File: src/rtl/cpu_io_pkg.sv
// Shared constants for the CPU memory-mapped I/O port: register offsets,
// segment type and the active-low hex segment table (bit6=g .. bit0=a).
package cpu_io_pkg;

  typedef logic [6:0] seg_t;

  localparam int unsigned OFF_SW     = 0;
  localparam int unsigned OFF_STATUS = 1;
  localparam int unsigned OFF_CTRL   = 2;
  localparam int unsigned OFF_DIG0   = 3;

  localparam seg_t SEG_BLANK = 7'h7F;

  function automatic seg_t hex_seg(input logic [3:0] nib);
    case (nib)
      4'h0:    hex_seg = 7'h40;
      4'h1:    hex_seg = 7'h79;
      4'h2:    hex_seg = 7'h24;
      4'h3:    hex_seg = 7'h30;
      4'h4:    hex_seg = 7'h19;
      4'h5:    hex_seg = 7'h12;
      4'h6:    hex_seg = 7'h02;
      4'h7:    hex_seg = 7'h78;
      4'h8:    hex_seg = 7'h00;
      4'h9:    hex_seg = 7'h10;
      4'hA:    hex_seg = 7'h08;
      4'hB:    hex_seg = 7'h03;
      4'hC:    hex_seg = 7'h46;
      4'hD:    hex_seg = 7'h21;
      4'hE:    hex_seg = 7'h06;
      4'hF:    hex_seg = 7'h0E;
      default: hex_seg = SEG_BLANK;
    endcase
  endfunction

endpackage

File: src/rtl/hex_to_7seg.sv
// Combinational nibble to active-low 7-segment decoder.
module hex_to_7seg
  import cpu_io_pkg::*;
(
  input  logic [3:0] nibble,
  output seg_t       seg
);

  always_comb begin
    seg = hex_seg(nibble);
  end

endmodule

File: src/rtl/cpu_io_port.sv
// Memory-mapped switch/display port: synchronised switches with change flag,
// control register and N_DISP digit registers driving registered 7-segment outputs.
module cpu_io_port
  import cpu_io_pkg::*;
#(
  parameter int unsigned          WORD_W      = 8,
  parameter int unsigned          ADDR_W      = 5,
  parameter int unsigned          N_DISP      = 4,
  parameter logic [ADDR_W-1:0]    IO_BASE     = 5'h18,
  parameter int unsigned          SYNC_STAGES = 2
) (
  input  logic                    clock,
  input  logic                    n_reset,
  input  logic [ADDR_W-1:0]       addr,
  input  logic [WORD_W-1:0]       wdata,
  input  logic                    wr_en,
  input  logic                    rd_en,
  output logic [WORD_W-1:0]       rdata,
  output logic                    rd_valid,
  input  logic [WORD_W-1:0]       sw,
  output logic                    sw_chg,
  output seg_t [N_DISP-1:0]       disp
);

  localparam int unsigned WIN  = N_DISP + 3;
  localparam int unsigned LAST = SYNC_STAGES - 1;

  logic [ADDR_W-1:0]                   off_s;
  logic                                in_win_s, wr_hit_s, rd_hit_s, chg_set_s;
  logic [SYNC_STAGES-1:0][WORD_W-1:0]  sync_q, sync_d;
  logic [WORD_W-1:0]                   prev_q, prev_d;
  logic                                chg_q, chg_d;
  logic                                ctrl_q, ctrl_d;
  logic [N_DISP-1:0][6:0]              dig_raw_q, dig_raw_d;
  logic [N_DISP-1:0]                   dig_blank_q, dig_blank_d;
  seg_t                                hex_s [N_DISP];
  seg_t [N_DISP-1:0]                   disp_q, disp_d;
  logic [WORD_W-1:0]                   dig_word_s [N_DISP];
  logic [WORD_W-1:0]                   rd_mux_s, rdata_q, rdata_d;
  logic                                rd_valid_q, rd_valid_d;

  // Address window decode; a simultaneous write suppresses the read
  always_comb begin
    off_s    = addr - IO_BASE;
    in_win_s = (addr >= IO_BASE) && (off_s < ADDR_W'(WIN));
    wr_hit_s = wr_en && in_win_s;
    rd_hit_s = rd_en && !wr_en && in_win_s;
  end

  // Switch synchroniser and change flag; a new change beats a clearing STATUS read
  always_comb begin
    sync_d[0] = sw;
    for (int i = 1; i < SYNC_STAGES; i++) begin
      sync_d[i] = sync_q[i-1];
    end
    prev_d    = sync_q[LAST];
    chg_set_s = (sync_q[LAST] != prev_q);
    if (chg_set_s) begin
      chg_d = 1'b1;
    end else if (rd_hit_s && (off_s == ADDR_W'(OFF_STATUS))) begin
      chg_d = 1'b0;
    end else begin
      chg_d = chg_q;
    end
  end

  // Register writes; only bit 0 of CTRL and bits [6:0] plus the top bit of DIGk are kept
  always_comb begin
    ctrl_d = (wr_hit_s && (off_s == ADDR_W'(OFF_CTRL))) ? wdata[0] : ctrl_q;
    for (int k = 0; k < N_DISP; k++) begin
      dig_raw_d[k]   = (wr_hit_s && (off_s == ADDR_W'(OFF_DIG0 + k))) ? wdata[6:0] : dig_raw_q[k];
      dig_blank_d[k] = (wr_hit_s && (off_s == ADDR_W'(OFF_DIG0 + k))) ? wdata[WORD_W-1]
                                                                       : dig_blank_q[k];
    end
  end

  for (genvar k = 0; k < N_DISP; k++) begin : g_dig
    hex_to_7seg u_hex (
      .nibble (dig_raw_d[k][3:0]),
      .seg    (hex_s[k])
    );
  end

  // Display is built from next-state registers so it lands on the write edge
  always_comb begin
    for (int k = 0; k < N_DISP; k++) begin
      if (ctrl_d) begin
        disp_d[k] = dig_blank_d[k] ? SEG_BLANK : hex_s[k];
      end else begin
        disp_d[k] = dig_raw_d[k];
      end
    end
  end

  // Read mux; rdata holds its last value between reads
  always_comb begin
    if (off_s == ADDR_W'(OFF_SW)) begin
      rd_mux_s = sync_q[LAST];
    end else if (off_s == ADDR_W'(OFF_STATUS)) begin
      rd_mux_s = {{(WORD_W-1){1'b0}}, chg_q};
    end else if (off_s == ADDR_W'(OFF_CTRL)) begin
      rd_mux_s = {{(WORD_W-1){1'b0}}, ctrl_q};
    end else begin
      rd_mux_s = '0;
    end
    for (int k = 0; k < N_DISP; k++) begin
      dig_word_s[k]           = '0;
      dig_word_s[k][6:0]      = dig_raw_q[k];
      dig_word_s[k][WORD_W-1] = dig_blank_q[k];
      rd_mux_s = (off_s == ADDR_W'(OFF_DIG0 + k)) ? dig_word_s[k] : rd_mux_s;
    end
    rdata_d    = rd_hit_s ? rd_mux_s : rdata_q;
    rd_valid_d = rd_hit_s;
  end

  // State registers
  always_ff @(posedge clock or negedge n_reset) begin
    if (!n_reset) begin
      sync_q      <= '0;
      prev_q      <= '0;
      chg_q       <= 1'b0;
      ctrl_q      <= 1'b1;
      dig_raw_q   <= '0;
      dig_blank_q <= '1;
      disp_q      <= {N_DISP{SEG_BLANK}};
      rdata_q     <= '0;
      rd_valid_q  <= 1'b0;
    end else begin
      sync_q      <= sync_d;
      prev_q      <= prev_d;
      chg_q       <= chg_d;
      ctrl_q      <= ctrl_d;
      dig_raw_q   <= dig_raw_d;
      dig_blank_q <= dig_blank_d;
      disp_q      <= disp_d;
      rdata_q     <= rdata_d;
      rd_valid_q  <= rd_valid_d;
    end
  end

  assign rdata    = rdata_q;
  assign rd_valid = rd_valid_q;
  assign sw_chg   = chg_q;
  assign disp     = disp_q;

endmodule

File: config.mk
export PLATFORM = ihp-sg13g2
export DESIGN_NAME = cpu_io_port
export DESIGN_NICKNAME = d
export VERILOG_FILES = /design/src/rtl/cpu_io_pkg.sv /design/src/rtl/hex_to_7seg.sv /design/src/rtl/cpu_io_port.sv
export SDC_FILE = /design/constraint.sdc
export NUM_CORES = 1
export LEC_CHECK = 0
export ABC_AREA = 1
export BUFFER_PORTS_ARGS = -buffer_cell sg13g2_buf_2
export CORE_ASPECT_RATIO = 1.5
export CORE_MARGIN = 25
export CORE_UTILIZATION = 50
export CTS_CLUSTER_DIAMETER = 120
export CTS_CLUSTER_SIZE = 5
export DETAILED_ROUTE_END_ITERATION = 10
export PLACE_DENSITY = 0.78
export SETUP_SLACK_MARGIN = 0.5
export SYNTH_ARGS = -nofsm -noshare
export SYNTH_HDL_FRONTEND = slang
export SYNTH_SLANG_ARGS = --single-unit
File: constraint.sdc
create_clock -name clock -period 3.67 [get_ports clock]
set_clock_uncertainty 0.1 [all_clocks]
set_input_delay 0 -clock clock [delete_from_list [all_inputs] [get_ports clock]]
set_output_delay 0 -clock clock [all_outputs]
set_load 0.02 [all_outputs]
# == Word level (Yosys, flattened, before mapping) ==
# Memory sizes are Yosys's and may differ from the RTL's.
# Index checks and enable logic that the tools add are counted.
# totals
memories,4
wordCells,69
output_inout_bits,38
regBits,95
latch_bits,0
mem_bits_ro,448
ramBits,0
input_bits,25
# memory_table
name,words,word_bits,rd,rd_ports_with_merged_regs,wr,line_no,text
(no name shown),16,7,1,0,0,cpu_io_pkg.sv:15,case (nib)
(no name shown),16,7,1,0,0,cpu_io_pkg.sv:15,
(no name shown),16,7,1,0,0,cpu_io_pkg.sv:15,
(no name shown),16,7,1,0,0,cpu_io_pkg.sv:15,
# classes
eq_ne,7
magnitude_cmp,2
reduce_logical,13
n_bitwise,0
n_addsub,1
n_mux,26
multipliers,0
div,0
shifts,0
# ops
cell,n
two-way mux 7 bit,12
two-way mux 8 bit,5
"equality test 5 x 3 -> 1 bit, second input constant",3
"equality test 5 x 2 -> 1 bit, second input constant",2
logical AND 1 bit,10
two-way mux 1 bit,9
inequality test 8 bit,1
"equality test 5 x 1 -> 1 bit, second input constant",1
">= comparator 5 bit, second input constant",1
logical NOT 5 bit,1
"less-than comparator 5 x 3 -> 1 bit, second input constant",1
"subtractor 5 bit, second input constant",1
nonzero test 2 bit,1
logical NOT 1 bit,1

# == Depth between registers and ports, before layout ==
# Gate-level depths: netlist of the first run.
# logic_depth
ltp_word,9
mapped_depth,15
depth_no_buf,13

# == Cells and area by module ==
# A second synthesis of the first run with hierarchy kept.
# unflattened
cells_unflattened,644
hier_area_um2,9157.0
# modules_own_cells
mod,seq_area_each_um2,cells_each,n_inst,area_each_um2
cpu_io_port,4653.9,504,1,7843.7
hex_to_7seg (g_dig[1].u_hex ...),0.0,34,3,330.1
hex_to_7seg (g_dig[0].u_hex),0.0,38,1,323.0

# == Least setup slack after synthesis of the first run ==
# Ideal clock, no wire load.
# synth_timing
path_type,input-to-reg
start,in addr[3]
end,"reg disp_q, in the netlist disp[14]"
setup_ns,0.128
path_buffers,1
path_slack_ns,2.422
cell_stages,11
required_time_ns,3.442
arrival_time_ns,1.020
path_cell_list,nand3_1 inv_2 nand2b_2 buf_4 nor2_2 nand2_1 o21ai_1 nor2_2 a21oi_1 nand3_1 o21ai_1
# synth_between
elab_chain_cells,9
elab_cells_between_ends,15
classes_between,add/sub (1); order compare (2); eq/ne (2); mux (5); reduce/logical (4); memory (1)
# synth_rtl
element,line_no,text
start: declaration,cpu_io_port.sv:14,"input logic [ADDR_W-1:0] addr,"
subtractor 5 bit,cpu_io_port.sv:44,off_s = addr - IO_BASE;
less-than comparator 5 x 3 -> 1 bit,cpu_io_port.sv:45,in_win_s = (addr >= IO_BASE) && (off_s < ADDR_W'(WIN));
logical AND 1 bit,cpu_io_port.sv:45,
logical AND 1 bit,cpu_io_port.sv:46,wr_hit_s = wr_en && in_win_s;
logical AND 1 bit,"cpu_io_port.sv:71, cpu_io_port.sv:72",
two-way mux 7 bit,cpu_io_port.sv:71,dig_raw_d[k] = (wr_hit_s && (off_s == ADDR_W'(OFF_DIG0 + k))) ? wdata[6:0] : dig_raw_q[k];
memory read (16 x 7 bit),--,
two-way mux 7 bit,cpu_io_port.sv:88,disp_d[k] = dig_blank_d[k] ? SEG_BLANK : hex_s[k];
two-way mux 7 bit (*),cpu_io_port.sv:87,if (ctrl_d) begin
end signal: assignment,cpu_io_port.sv:125,disp_q <= {N_DISP{SEG_BLANK}};
end signal: assignment,cpu_io_port.sv:135,disp_q <= disp_d;
end: declaration,cpu_io_port.sv:37,"seg_t [N_DISP-1:0] disp_q, disp_d;"
# Mark *: on every way between the ends. The rest lies on a longest branch, timed or not.
# A chain may end at the register's enable or synchronous reset.

# == Worst setup path after layout of the first run ==
# layout_timing
start,in addr[3]
end,"reg disp_q, in the netlist disp[26]"
# The elaborated chain is that of the path after synthesis.

==> metrics, run 1 <==
initial antenna violation count 0; Area contributors post-synth dfrbpq_1 (56%), o21ai_1 (6.1%), nand2_1 (5.8%), inv_1 (4.8%), a21oi_1 (4.0%); YS warnings 1; worst r2r dst disp[2]; CTS Buf Count 17; Clk pwr share 0.311; startpoint types primary input; final max-slew violation count 0; Layout Utilization 0.617; Internal 2410 uW; share of the synthesized area in the top cell type 0.559; Switch Pwr 628 uW; post-synthesis cell type count 32; sequential share of the synthesized area 0.559; layout filler cell count 845; Die Wd 155 microns; Die Footprint 32,300 sq um; Post-Place Cells 590; setup TNS 0 ns; Synth Instances 514; DR pass1 iterations 4; normalized max-slew margin 0.820; # Taps 0; hold_sp sw[6]; Area Overhead vs Synth 20.3%; VDD IR max 0.00294 V; clk root buf buf_8; Worst Reg-to-Reg Cells 8; Worst-Skew Late Latency 0.30 ns; IO buf count 62; number of global-route vias before repair 3,817; layout cell share with drive strength beyond 1 0.194; multi-input logic area 2910 sq um; largest net degree at the start of global routing 17; Yosys top cell by area dfrbpq_1; hold crit path type in -> reg; Final setup violation count 0; Netlist Area Pre-Place 8320 sq um; vias per inst 6.37; worst r2r src ctrl_q; worst-path cell chain dlygate4sd3_1 -> buf_2 -> nand2_2 -> inv_4 -> nand3_1 -> nor2_2 -> buf_1 -> buf_1 -> nand2_1 -> o21ai_1 -> inv_1 -> nor2_1 -> a21oi_1 -> nand2_1 -> o21ai_1; max-fanout violation count 1; CP arrival 2.09 ns; Top Ports 63; Die Ht 208 microns; status finished with violations; Hold Path Sink sync_d[14]; vias after detailed routing 4,031; FF/Latch Area 4650 sq um; Core Region 16,200 sq um; Max stage delay on crit path 0.35 ns; first-pass GRT wire length 26,000 microns; Tmin final 2.03 ns; Main synth FF type dfrbpq_1; average wire per standard cell 26.4 microns; combinational group share of total power 0.152; H-Tree Depth 4; Net Count, Synth 539; max cap viols 0; Routability Congestion 0.520; gr usage total 0.0731; CP required 3.73 ns; Final ANT Viol Nets 0; drt initial violations 301; postcts setup bufs 0; final number of hold-violating endpoints 0; Clock Path Buffers 2; CTS sink cnt 95; flops & latches, synth 95; post-CTS sizing 0; commonest non-fill, non-tap cell in the layout dfrbpq_1; Final Non-Filler Cells 633; RSZ-0062 raised after global routing no; hold depth 2; reg2reg setup slack 1.97 ns; # nets final 659; critical path capture point type flop; Syn Area/Cell 16.2 sq um; fin crit share 0.554; Detailed Route WL 16,700 microns; PD cells 303 nW/um^2; most frequent cells in the layout dfrbpq_1 (95), inv_1 (75), nand2_1 (66), buf_2 (62), o21ai_1 (56); Crit Path Max Fanout 8; Sw Ratio 0.207; Inserted Diodes 0; # rows 41; Residual DRC 0; Flop pwr share 0.537; slowest library cell on the worst path dlygate4sd3_1; TritonCTS clock tree built; initial core utilization 0.513; remaining global-route overflow 0; DP HPWL 12,800 microns; failing checks max-fanout violations; worst-margin pin slew 0.451 ns; crit path kind in -> reg; Leakage 0.453 uW; Fmax 492 MHz; Clock transition at path regs 0.03 ns
[synth_stat cells (2+ instances only)]
library cell / n
a21o_1: 3
a21oi_1: 37
a21oi_2: 8
a221oi_1: 5
a22oi_1: 15
and2_1: 4
buf_1: 4
buf_2: 7
buf_8: 5
dfrbpq_1: 95
inv_1: 74
inv_2: 8
inv_4: 3
nand2_1: 66
nand2_2: 9
nand2b_1: 6
nand3_1: 22
nand3b_1: 4
nand4_1: 3
nor2_1: 42
nor2_2: 11
nor2b_1: 6
nor2b_2: 3
nor3_1: 4
nor4_1: 2
o21ai_1: 56
xnor2_1: 6
xor2_1: 2
[per-stage QoR]
| step | cell area, sq um | setup WS, ns | hold slack [ns] | power, uW |
|---|---|---|---|---|
| floorplan | 8320 | 2.42 | -0.0678 | 1900 |
| global placement | 8850 | 1.86 | -0.00858 | 2070 |
| detailed placement | 8850 | 1.79 | -0.00876 | 2080 |
| CTS | 10000 | 1.72 | 0.0353 | 3050 |
| global route | 10000 | 1.53 | 0.0227 | 3150 |
| finish | 10000 | 1.64 | 0.0658 | 3040 |
[registers in the layout (all words and copies together) (netlist names)]
signal       count
rd_valid         1
prev_q           8
ctrl_q           1
prev_d           8
sw_chg           1
sync_d           8
disp            28
dig_blank_q      4
dig_raw_q       28
rdata            8
[cells by family (layout without fill, tap and decap cells)]
group	count (synthesis)	in the layout	synth area share
flops	95	95	0.559
buf+inv	103	222	0.0918
xor+xnor	8	8	0.0140
compound gates	124	124	0.148
simple gates	184	184	0.187
[metal layers]
metal / GRT usage / up-vias / wire length [microns]
Metal1: - / 1990 / -
Metal2: 0.210 / 1848 / 9460
Metal3: 0.0959 / 189 / 6320
Metal4: 0.000715 / 4 / 923
Metal5: 0 / - / 20
[worst max-delay path: cells and delay by family]
family          cells  cell delay, ns
buf+inv             6            1.03
compound gates      3            0.34
simple gates        6            0.73
[power by group through the flow]
stage               Sequential, uW  Combinational (uW)  Clock [uW]
floorplan                     1640                 268           0
global placement              1640                 432           0
detailed placement            1640                 443           0
CTS                           1630                 464         959
global route                  1640                 510         999
finish                        1630                 461         946
[final cells by class]
class                   instances  share of cell area
clock buffers                  17              0.0748
inverters                      85              0.0493
clock inverters                 1            0.000544
multi-input cells             316               0.290
repair buffers                119               0.120
flip-flops and latches         95               0.465
[how the worst max path moves through the flow]
stage	from	end	depth (start not counted)
2_1_floorplan	addr[3]	disp[14]	11
3_3_place_gp	addr[3]	disp[26]	14
3_5_place_dp	addr[3]	disp[26]	14
4_1_cts	addr[3]	disp[2]	15
5_1_grt	addr[3]	disp[26]	15
6_report	addr[3]	disp[26]	15
[timing repair]
| action | 4_1_cts | 5_1_grt |
|---|---|---|
| hold endpoints to repair | 58 | 0 |
| hold buffers | 25 | 0 |
| setup endpoints to repair | 0 | 0 |
Note: power is estimated with default switching activity, not from simulation.
==> run 2: changes to the inputs <==
--- a/config.mk
+++ b/config.mk
@@ -5,7 +5,7 @@
 export SDC_FILE = /design/constraint.sdc
 export NUM_CORES = 1
 export LEC_CHECK = 0
-export ABC_AREA = 1
+export ABC_AREA = 0
 export BUFFER_PORTS_ARGS = -buffer_cell sg13g2_buf_2
 export CORE_ASPECT_RATIO = 1.5
 export CORE_MARGIN = 25
@@ -13,7 +13,7 @@
 export CTS_CLUSTER_DIAMETER = 120
 export CTS_CLUSTER_SIZE = 5
 export DETAILED_ROUTE_END_ITERATION = 10
-export PLACE_DENSITY = 0.78
+export PLACE_DENSITY = 0.8
 export SETUP_SLACK_MARGIN = 0.5
 export SYNTH_ARGS = -nofsm -noshare
 export SYNTH_HDL_FRONTEND = slang
==> constraint.sdc (replaced) <==
create_clock -name clock -period 1.6 [get_ports clock]
set_clock_uncertainty 0.1 [all_clocks]
set_input_delay 0 -clock clock [delete_from_list [all_inputs] [get_ports clock]]
set_output_delay 0 -clock clock [all_outputs]
set_load 0.02 [all_outputs]
==> run 2 against run 1 <==
Net effect:
- the flow still finishes with violations (max-fanout violations)
- sequential power rose by 140%
- count of clock-buffer cells in the layout stayed put
- synthesized area rose by 20%
- register-to-register slack worse by 1.5 ns
- routed wire length is 41% higher
- synthesized cell count up 21%
- final area grew 22%
- global-route usage up 0.86 points
==> metrics, run 2 <==
Syn Area/Cell 16.1 sq um (was 16.2 sq um); CP required 1.66 ns (was 3.73 ns); post-synthesis cell type count 33 (was 32); Synth Instances 622 (was 514); layout cell share with drive strength beyond 1 0.212 (was 0.194); Main synth FF type dfrbpq_1 (unchanged); Top Ports 63 (unchanged); Die Footprint 37,000 sq um (was 32,300 sq um); worst-path cell chain buf_2 -> nand3b_1 -> nand2b_2 -> buf_1 -> mux2_2 -> o21ai_1 -> nand4_1 -> o21ai_1 (was dlygate4sd3_1 -> buf_2 -> nand2_2 -> inv_4 -> nand3_1 -> nor2_2 -> buf_1 -> buf_1 -> nand2_1 -> o21ai_1 -> inv_1 -> nor2_1 -> a21oi_1 -> nand2_1 -> o21ai_1); Final ANT Viol Nets 0 (unchanged); IO buf count 62 (unchanged); average wire per standard cell 30.3 microns (was 26.4 microns); TritonCTS clock tree built (unchanged); gr usage total 0.0817 (was 0.0731); CP arrival 1.17 ns (was 2.09 ns); layout filler cell count 956 (was 845); Worst Reg-to-Reg Cells 6 (was 8); Routability Congestion 0.556 (was 0.520); Max stage delay on crit path 0.21 ns (was 0.35 ns); RSZ-0062 raised after global routing yes (was no); CP Buf/Inv Count 2 (was 6); worst r2r src dig_raw_q[15] (was ctrl_q); most frequent cells in the layout buf_2 (84), dfrbpq_1 (83), buf_1 (73), o21ai_1 (63), nand2_1 (54) (was dfrbpq_1 (95), inv_1 (75), nand2_1 (66), buf_2 (62), o21ai_1 (56)); normalized max-slew margin 0.888 (was 0.820); vias after detailed routing 5,292 (was 4,031); CP top delay family simple AND/OR/NAND/NOR gates (was buffers and inverters); count leader, synth dfrbpq_1 (unchanged); worst r2r dst disp[14] (was disp[2]); VDD IR max 0.0249 V (was 0.00294 V); Leakage 0.552 uW (was 0.453 uW); Core Region 19,500 sq um (was 16,200 sq um); sequential share of the synthesized area 0.464 (was 0.559); startpoint types primary input (unchanged); Inserted Diodes 0 (unchanged); Setup WS pre-CTS 0.0940 ns (was 1.79 ns); Final setup violation count 0 (unchanged); Area contributors post-synth dfrbpq_1 (46%), mux2_1 (10%), o21ai_1 (5.7%), nand2_1 (3.9%), inv_1 (2.7%) (was dfrbpq_1 (56%), o21ai_1 (6.1%), nand2_1 (5.8%), inv_1 (4.8%), a21oi_1 (4.0%)); critical path capture point type flop (unchanged); Worst-Skew Late Latency 0.30 ns (about the same); Yosys top cell by area dfrbpq_1 (unchanged); # rows 45 (was 41); crit path kind in -> reg (unchanged); Crit Path Max Fanout 8 (unchanged); final max-slew violation count 0 (unchanged); slowest library cell on the worst path mux2_2 (was dlygate4sd3_1); CP Depth 8 (was 15); flops & latches, synth 95 (unchanged); worst-margin pin slew 0.282 ns (was 0.451 ns); Final Non-Filler Cells 775 (was 633); final number of hold-violating endpoints 0 (unchanged); Netlist Area Pre-Place 10,000 sq um (was 8320 sq um); Tmin final 1.11 ns; Residual DRC 0 (unchanged); hold_sp wdata[2] (was sw[6]); Detailed Route WL 23,500 microns (was 16,700 microns); # nets final 801 (was 659); max-fanout violation count 1 (unchanged); # Taps 0 (unchanged); Clock transition at path regs 0.03 ns (about the same); DR pass1 iterations 5 (was 4); Die Wd 166 microns (was 155 microns); DP HPWL 17,300 microns (was 12,800 microns); first-pass GRT wire length 34,700 microns (was 26,000 microns); Critical Path Start addr[0] (was addr[3]); setup TNS 0 ns (unchanged); H-Tree Depth 4 (unchanged); status finished with violations (unchanged); largest net degree at the start of global routing 17 (unchanged); hold depth 4 (was 2); YS warnings 1 (unchanged); initial antenna violation count 0 (unchanged); Die Ht 223 microns (was 208 microns); fin crit share 0.695; CTS sink cnt 95 (unchanged); vias per inst 6.83 (was 6.37); Layout Utilization 0.627 (was 0.617); most used cell, CP o21ai_1; reg2reg setup slack 0.49 ns (was 1.97 ns); failing checks max-fanout violations (unchanged); Fmax 899 MHz; number of global-route vias before repair 4,856 (was 3,817); CTS Buf Count 17 (unchanged); max cap viols 0 (unchanged); drt initial violations 547 (was 301); Net Count, Synth 647 (was 539); share of the synthesized area in the top cell type 0.464 (was 0.559); Area Overhead vs Synth 22.2% (was 20.3%); commonest non-fill, non-tap cell in the layout buf_2 (was dfrbpq_1); remaining global-route overflow 0 (unchanged); fin worst setup slack 0.487 ns (was 1.64 ns); Hold Path Sink dig_raw_q[16] (was sync_d[14]); PD cells 653 nW/um^2 (was 303 nW/um^2); Clock Path Buffers 2 (unchanged); Post-Place Cells 703 (was 590); clk root buf buf_8 (unchanged); initial core utilization 0.514 (was 0.513); Post-synth top cells dfrbpq_1 (95), o21ai_1 (63), mux2_1 (56), nand2_1 (54), inv_1 (50) (was dfrbpq_1 (95), inv_1 (74), nand2_1 (66), o21ai_1 (56), nor2_1 (42)); hold crit path type in -> reg (unchanged)
## run 2: cell count changes after synthesis, sizes merged, moves of 7 or more
cell,delta
xor2,+9
buf,+41
mux2,+56
nor2,-21
nand4,+7
a22oi,+10
a21oi,-13
o21ai,+7
nor2b,+16
nor3,+12
inv,-32
nand2,-21
and2,+7
nand2b,+13
## run 2: worst max path at each step
stage | endpoint | slack (ns)
2_1_floorplan | disp[19] | 0.47
3_3_place_gp | disp[3] | 0.15
3_5_place_dp | disp[8] | 0.09
4_1_cts | disp[14] | 0.49
5_1_grt | disp[14] | 0.43
6_report | disp[25] | 0.49
## run 2: final cells by class
class,instances,area (sq um),area share
Clock buffer,17,749,0.0612
Clock inverter,1,5.44,0.000445
Inverter,53,299,0.0245
Multi-Input combinational cell,415,4540,0.371
Sequential cell,95,4680,0.382
Timing Repair Buffer,194,1970,0.161
## run 2: what timing repair did
action | in CTS | in global routing
endpoints found under the setup margin | 27 | 37
setup buffers | 9 | 25
hold buffers | 20 | 0
pin swaps | 6 | 15
endpoints found under the hold margin | 54 | 0
gates resized for setup | 34 | 46
## run 2: per-stage QoR
step | instance area [sq um] | hold WS (ns) | power [uW]
after detailed placement | 10500 | -0.00822 | 5540
final | 12200 | 0.0502 | 8000
after CTS | 11800 | 0.0216 | 7850
after floorplan | 10000 | -0.0678 | 5000
after global routing | 12200 | 0.0313 | 8300
after global placement | 10500 | -0.00826 | 5500
## run 2: logic make-up (layout without fill, tap and decap cells)
logic type | after synthesis | after routing | share of synthesized area
AO/OA/AOI/OAI | 130 | 130 | 0.128
XOR/XNOR | 15 | 15 | 0.0217
buffers and inverters | 112 | 265 | 0.0923
flip-flops | 95 | 95 | 0.464
multiplexers | 58 | 58 | 0.109
AND/OR/NAND/NOR | 212 | 212 | 0.185
## run 2: routing by layer
metal	up-vias	wire, microns	GRT usage
Metal3	327	8840	0.108
Metal5	-	4	0
Metal1	2489	-	-
Metal4	2	2330	0.00606
Metal2	2474	12300	0.227
## run 2: worst min-delay path, cell delays in order
cell	delay, ns
buf_2	0.10
buf_2	0.14
a21oi_2	0.11
inv_2	0.05
## run 2: power by group
part           switching (uW)  internal, uW  total, uW
clock                     707          1500       2200
combinational            1020           836       1850
sequential                166          3770       3940
total                    1890          6100       8000
==> run 3: changes to the inputs <==
--- a/config.mk
+++ b/config.mk
@@ -13,7 +13,7 @@
 export CTS_CLUSTER_DIAMETER = 120
 export CTS_CLUSTER_SIZE = 5
 export DETAILED_ROUTE_END_ITERATION = 10
-export PLACE_DENSITY = 0.8
+export PLACE_DENSITY = 0.77
 export SETUP_SLACK_MARGIN = 0.5
 export SYNTH_ARGS = -nofsm -noshare
 export SYNTH_HDL_FRONTEND = slang
==> constraint.sdc (replaced) <==
create_clock -name clock -period 1.09 [get_ports clock]
set_clock_uncertainty 0.1 [all_clocks]
set_input_delay 0 -clock clock [delete_from_list [all_inputs] [get_ports clock]]
set_output_delay 0 -clock clock [all_outputs]
set_load 0.02 [all_outputs]
==> run 3 against run 2 <==
Net effect:
- the flow finishes with violations (negative hold slack, max-fanout violations, negative setup slack)
- clock power is 61% higher
- largest power group unchanged
- sequential power is 52% higher
- first-iteration DRC count is 99% higher
- via count is 36% higher
- power is 77% higher
- largest cell class is now non-clock buffers
- combinational power grew to 2.5 times the previous value
- non-clock buffer count is 161 higher
==> metrics, run 3 (synthesized netlist as in run 2, its figures left out) <==
CTS Buf Count 17 (unchanged); fin worst setup slack -0.111 ns (was 0.487 ns); vias per inst 7.58 (was 6.83); VDD IR max 0.0157 V (was 0.0249 V); CP top delay family compound AO/OA/AOI/OAI gates (was simple AND/OR/NAND/NOR gates); largest net degree at the start of global routing 17 (unchanged); PD cells 900 nW/um^2 (was 653 nW/um^2); Tmin final 1.20 ns; Clock transition at path regs 0.03 ns (about the same); reg2reg setup slack -0.11 ns (was 0.49 ns); Inserted Diodes 0 (unchanged); final max-slew violation count 0 (unchanged); Die Footprint 37,000 sq um (unchanged); Worst Reg-to-Reg Cells 6 (unchanged); worst r2r src dig_raw_q[14] (was dig_raw_q[15]); remaining global-route overflow 0 (unchanged); slowest library cell on the worst path dfrbpq_2 (was mux2_2); Crit Path Max Fanout 5 (was 8); most used cell, CP o21ai_1 (unchanged); final number of hold-violating endpoints 23 (was 0); Hold WS -0.122 ns (was 0.0502 ns); crit path kind reg -> reg (was in -> reg); initial antenna violation count 0 (unchanged); Routability Congestion 0.527 (was 0.556); Final ANT Viol Nets 0 (unchanged); gr usage total 0.111 (was 0.0817); Metal3 Use GR 0.130 (was 0.108); # nets final 962 (was 801); layout cell share with drive strength beyond 1 0.388 (was 0.212); Residual DRC 0 (unchanged); hold_sp wdata[6] (was wdata[2]); drt initial violations 1,088 (was 547); total chip power 14,200 uW (was 8000 uW); max-fanout violation count 1 (unchanged); DP HPWL 18,800 microns (was 17,300 microns); Die Wd 166 microns (unchanged); startpoint types flop (was primary input); hold crit path type in -> reg (unchanged); worst-margin pin slew 0.306 ns (was 0.282 ns); CP arrival 1.24 ns (was 1.17 ns); Final setup violation count 22 (was 0); vias after detailed routing 7,195 (was 5,292); DR pass1 iterations 5 (unchanged); failing checks negative hold slack, max-fanout violations, negative setup slack (was max-fanout violations); TritonCTS clock tree built (unchanged); Area Overhead vs Synth 56.9% (was 22.2%); IO buf count 62 (unchanged); H-Tree Depth 4 (unchanged); Top Ports 63 (unchanged); Metal2 Use GR 0.308 (was 0.227); final instance area 15,700 sq um (was 12,200 sq um); Clock Path Buffers 2 (unchanged); Core Region 19,500 sq um (unchanged); Setup WS pre-CTS -0.241 ns (was 0.0940 ns); global route hottest layer Metal2 (unchanged); Worst-Skew Late Latency 0.31 ns (was 0.30 ns); initial core utilization 0.514 (unchanged); Fmax 832 MHz; number of global-route vias before repair 5,931 (was 4,856); fin crit share 1.10; Metal4 Track Usage GR 0.0314 (was 0.00606); Leakage 0.448 uW (was 0.552 uW); max cap viols 0 (unchanged); # rows 45 (unchanged); normalized max-slew margin 0.878 (was 0.888); Max stage delay on crit path 0.20 ns (was 0.21 ns); # Taps 0 (unchanged); Layout Utilization 0.806 (was 0.627); Detailed Route WL 38,700 microns (was 23,500 microns); commonest non-fill, non-tap cell in the layout buf_1 (was buf_2); status finished with violations (unchanged); Die Ht 223 microns (unchanged); CTS sink cnt 95 (unchanged); hold depth 2 (was 4); worst r2r dst disp[17] (was disp[14]); CP required 1.13 ns (was 1.66 ns); placement-stage cell area 11,500 sq um (was 10,500 sq um); Hold Path Sink dig_raw_q[20] (was dig_raw_q[16]); critical path capture point type flop (unchanged); average wire per standard cell 40.8 microns (was 30.3 microns); first-pass GRT wire length 46,300 microns (was 34,700 microns); worst-path cell chain buf_8 -> a21oi_2 -> nand2_1 -> o21ai_1 -> o21ai_1 -> a221oi_1 (was buf_2 -> nand3b_1 -> nand2b_2 -> buf_1 -> mux2_2 -> o21ai_1 -> nand4_1 -> o21ai_1); CP Buf/Inv Count 1 (was 2); clk root buf buf_8 (unchanged); most frequent cells in the layout buf_1 (184), buf_8 (97), o21ai_1 (63), buf_2 (58), dfrbpq_1 (51) (was buf_2 (84), dfrbpq_1 (83), buf_1 (73), o21ai_1 (63), nand2_1 (54)); RSZ-0062 raised after global routing yes (unchanged)
## run 3: changes by cell type in the layout (fill, tap and decap cells not counted), sizes merged
cell         previous run  this run
buf                   191       376
dlygate4sd3            20         9
## run 3: timing repair
action,CTS,global route
pin swaps,63,60
hold buffers,9,1
resized for setup,212,128
endpoints found under the setup margin,109,178
hold endpoints to repair,50,46
setup buffers,68,51
## run 3: worst max path at each step
stage	startpoint	to	slack, ns	cells past startpoint
after floorplan	addr[0]	disp[19]	-0.04	10
after global placement	addr[3]	disp[14]	-0.19	8
after detailed placement	addr[3]	disp[18]	-0.24	9
after CTS	dig_raw_q[14]	disp[15]	0.03	6
after global routing	dig_raw_q[14]	disp[16]	-0.16	8
final	dig_raw_q[14]	disp[17]	-0.11	6
## run 3: per-stage QoR
| stage | setup TNS (ns) | cells |
|---|---|---|
| 6_report | -1.09 | 949 |
| 5_1_grt | -1.87 | 949 |
| 4_1_cts | 0 | 897 |
| 3_5_place_dp | -5.18 | 789 |
| 3_3_place_gp | -4.27 | 789 |
| 2_1_floorplan | -0.177 | 622 |
## run 3: report_power, final
| group | switching (uW) | internal [uW] |
|---|---|---|
| registers | 390 | 5580 |
| clock network | 1220 | 2340 |
| logic | 2220 | 2410 |
## run 3: per-layer routing
metal / routed length [microns] / vias up
Metal5: 175 / -
Metal4: 7750 / 34
Metal3: 12800 / 918
Metal2: 18000 / 3407
Metal1: - / 2836
## run 3: cell type report
class,instances,area (sq um)
clock buffers,30,844
clock inverters,1,5.44
fillers,561,3790
inverters,53,386
multi-input cells,415,4840
flip-flops and latches,95,4730
repair buffers,355,4920
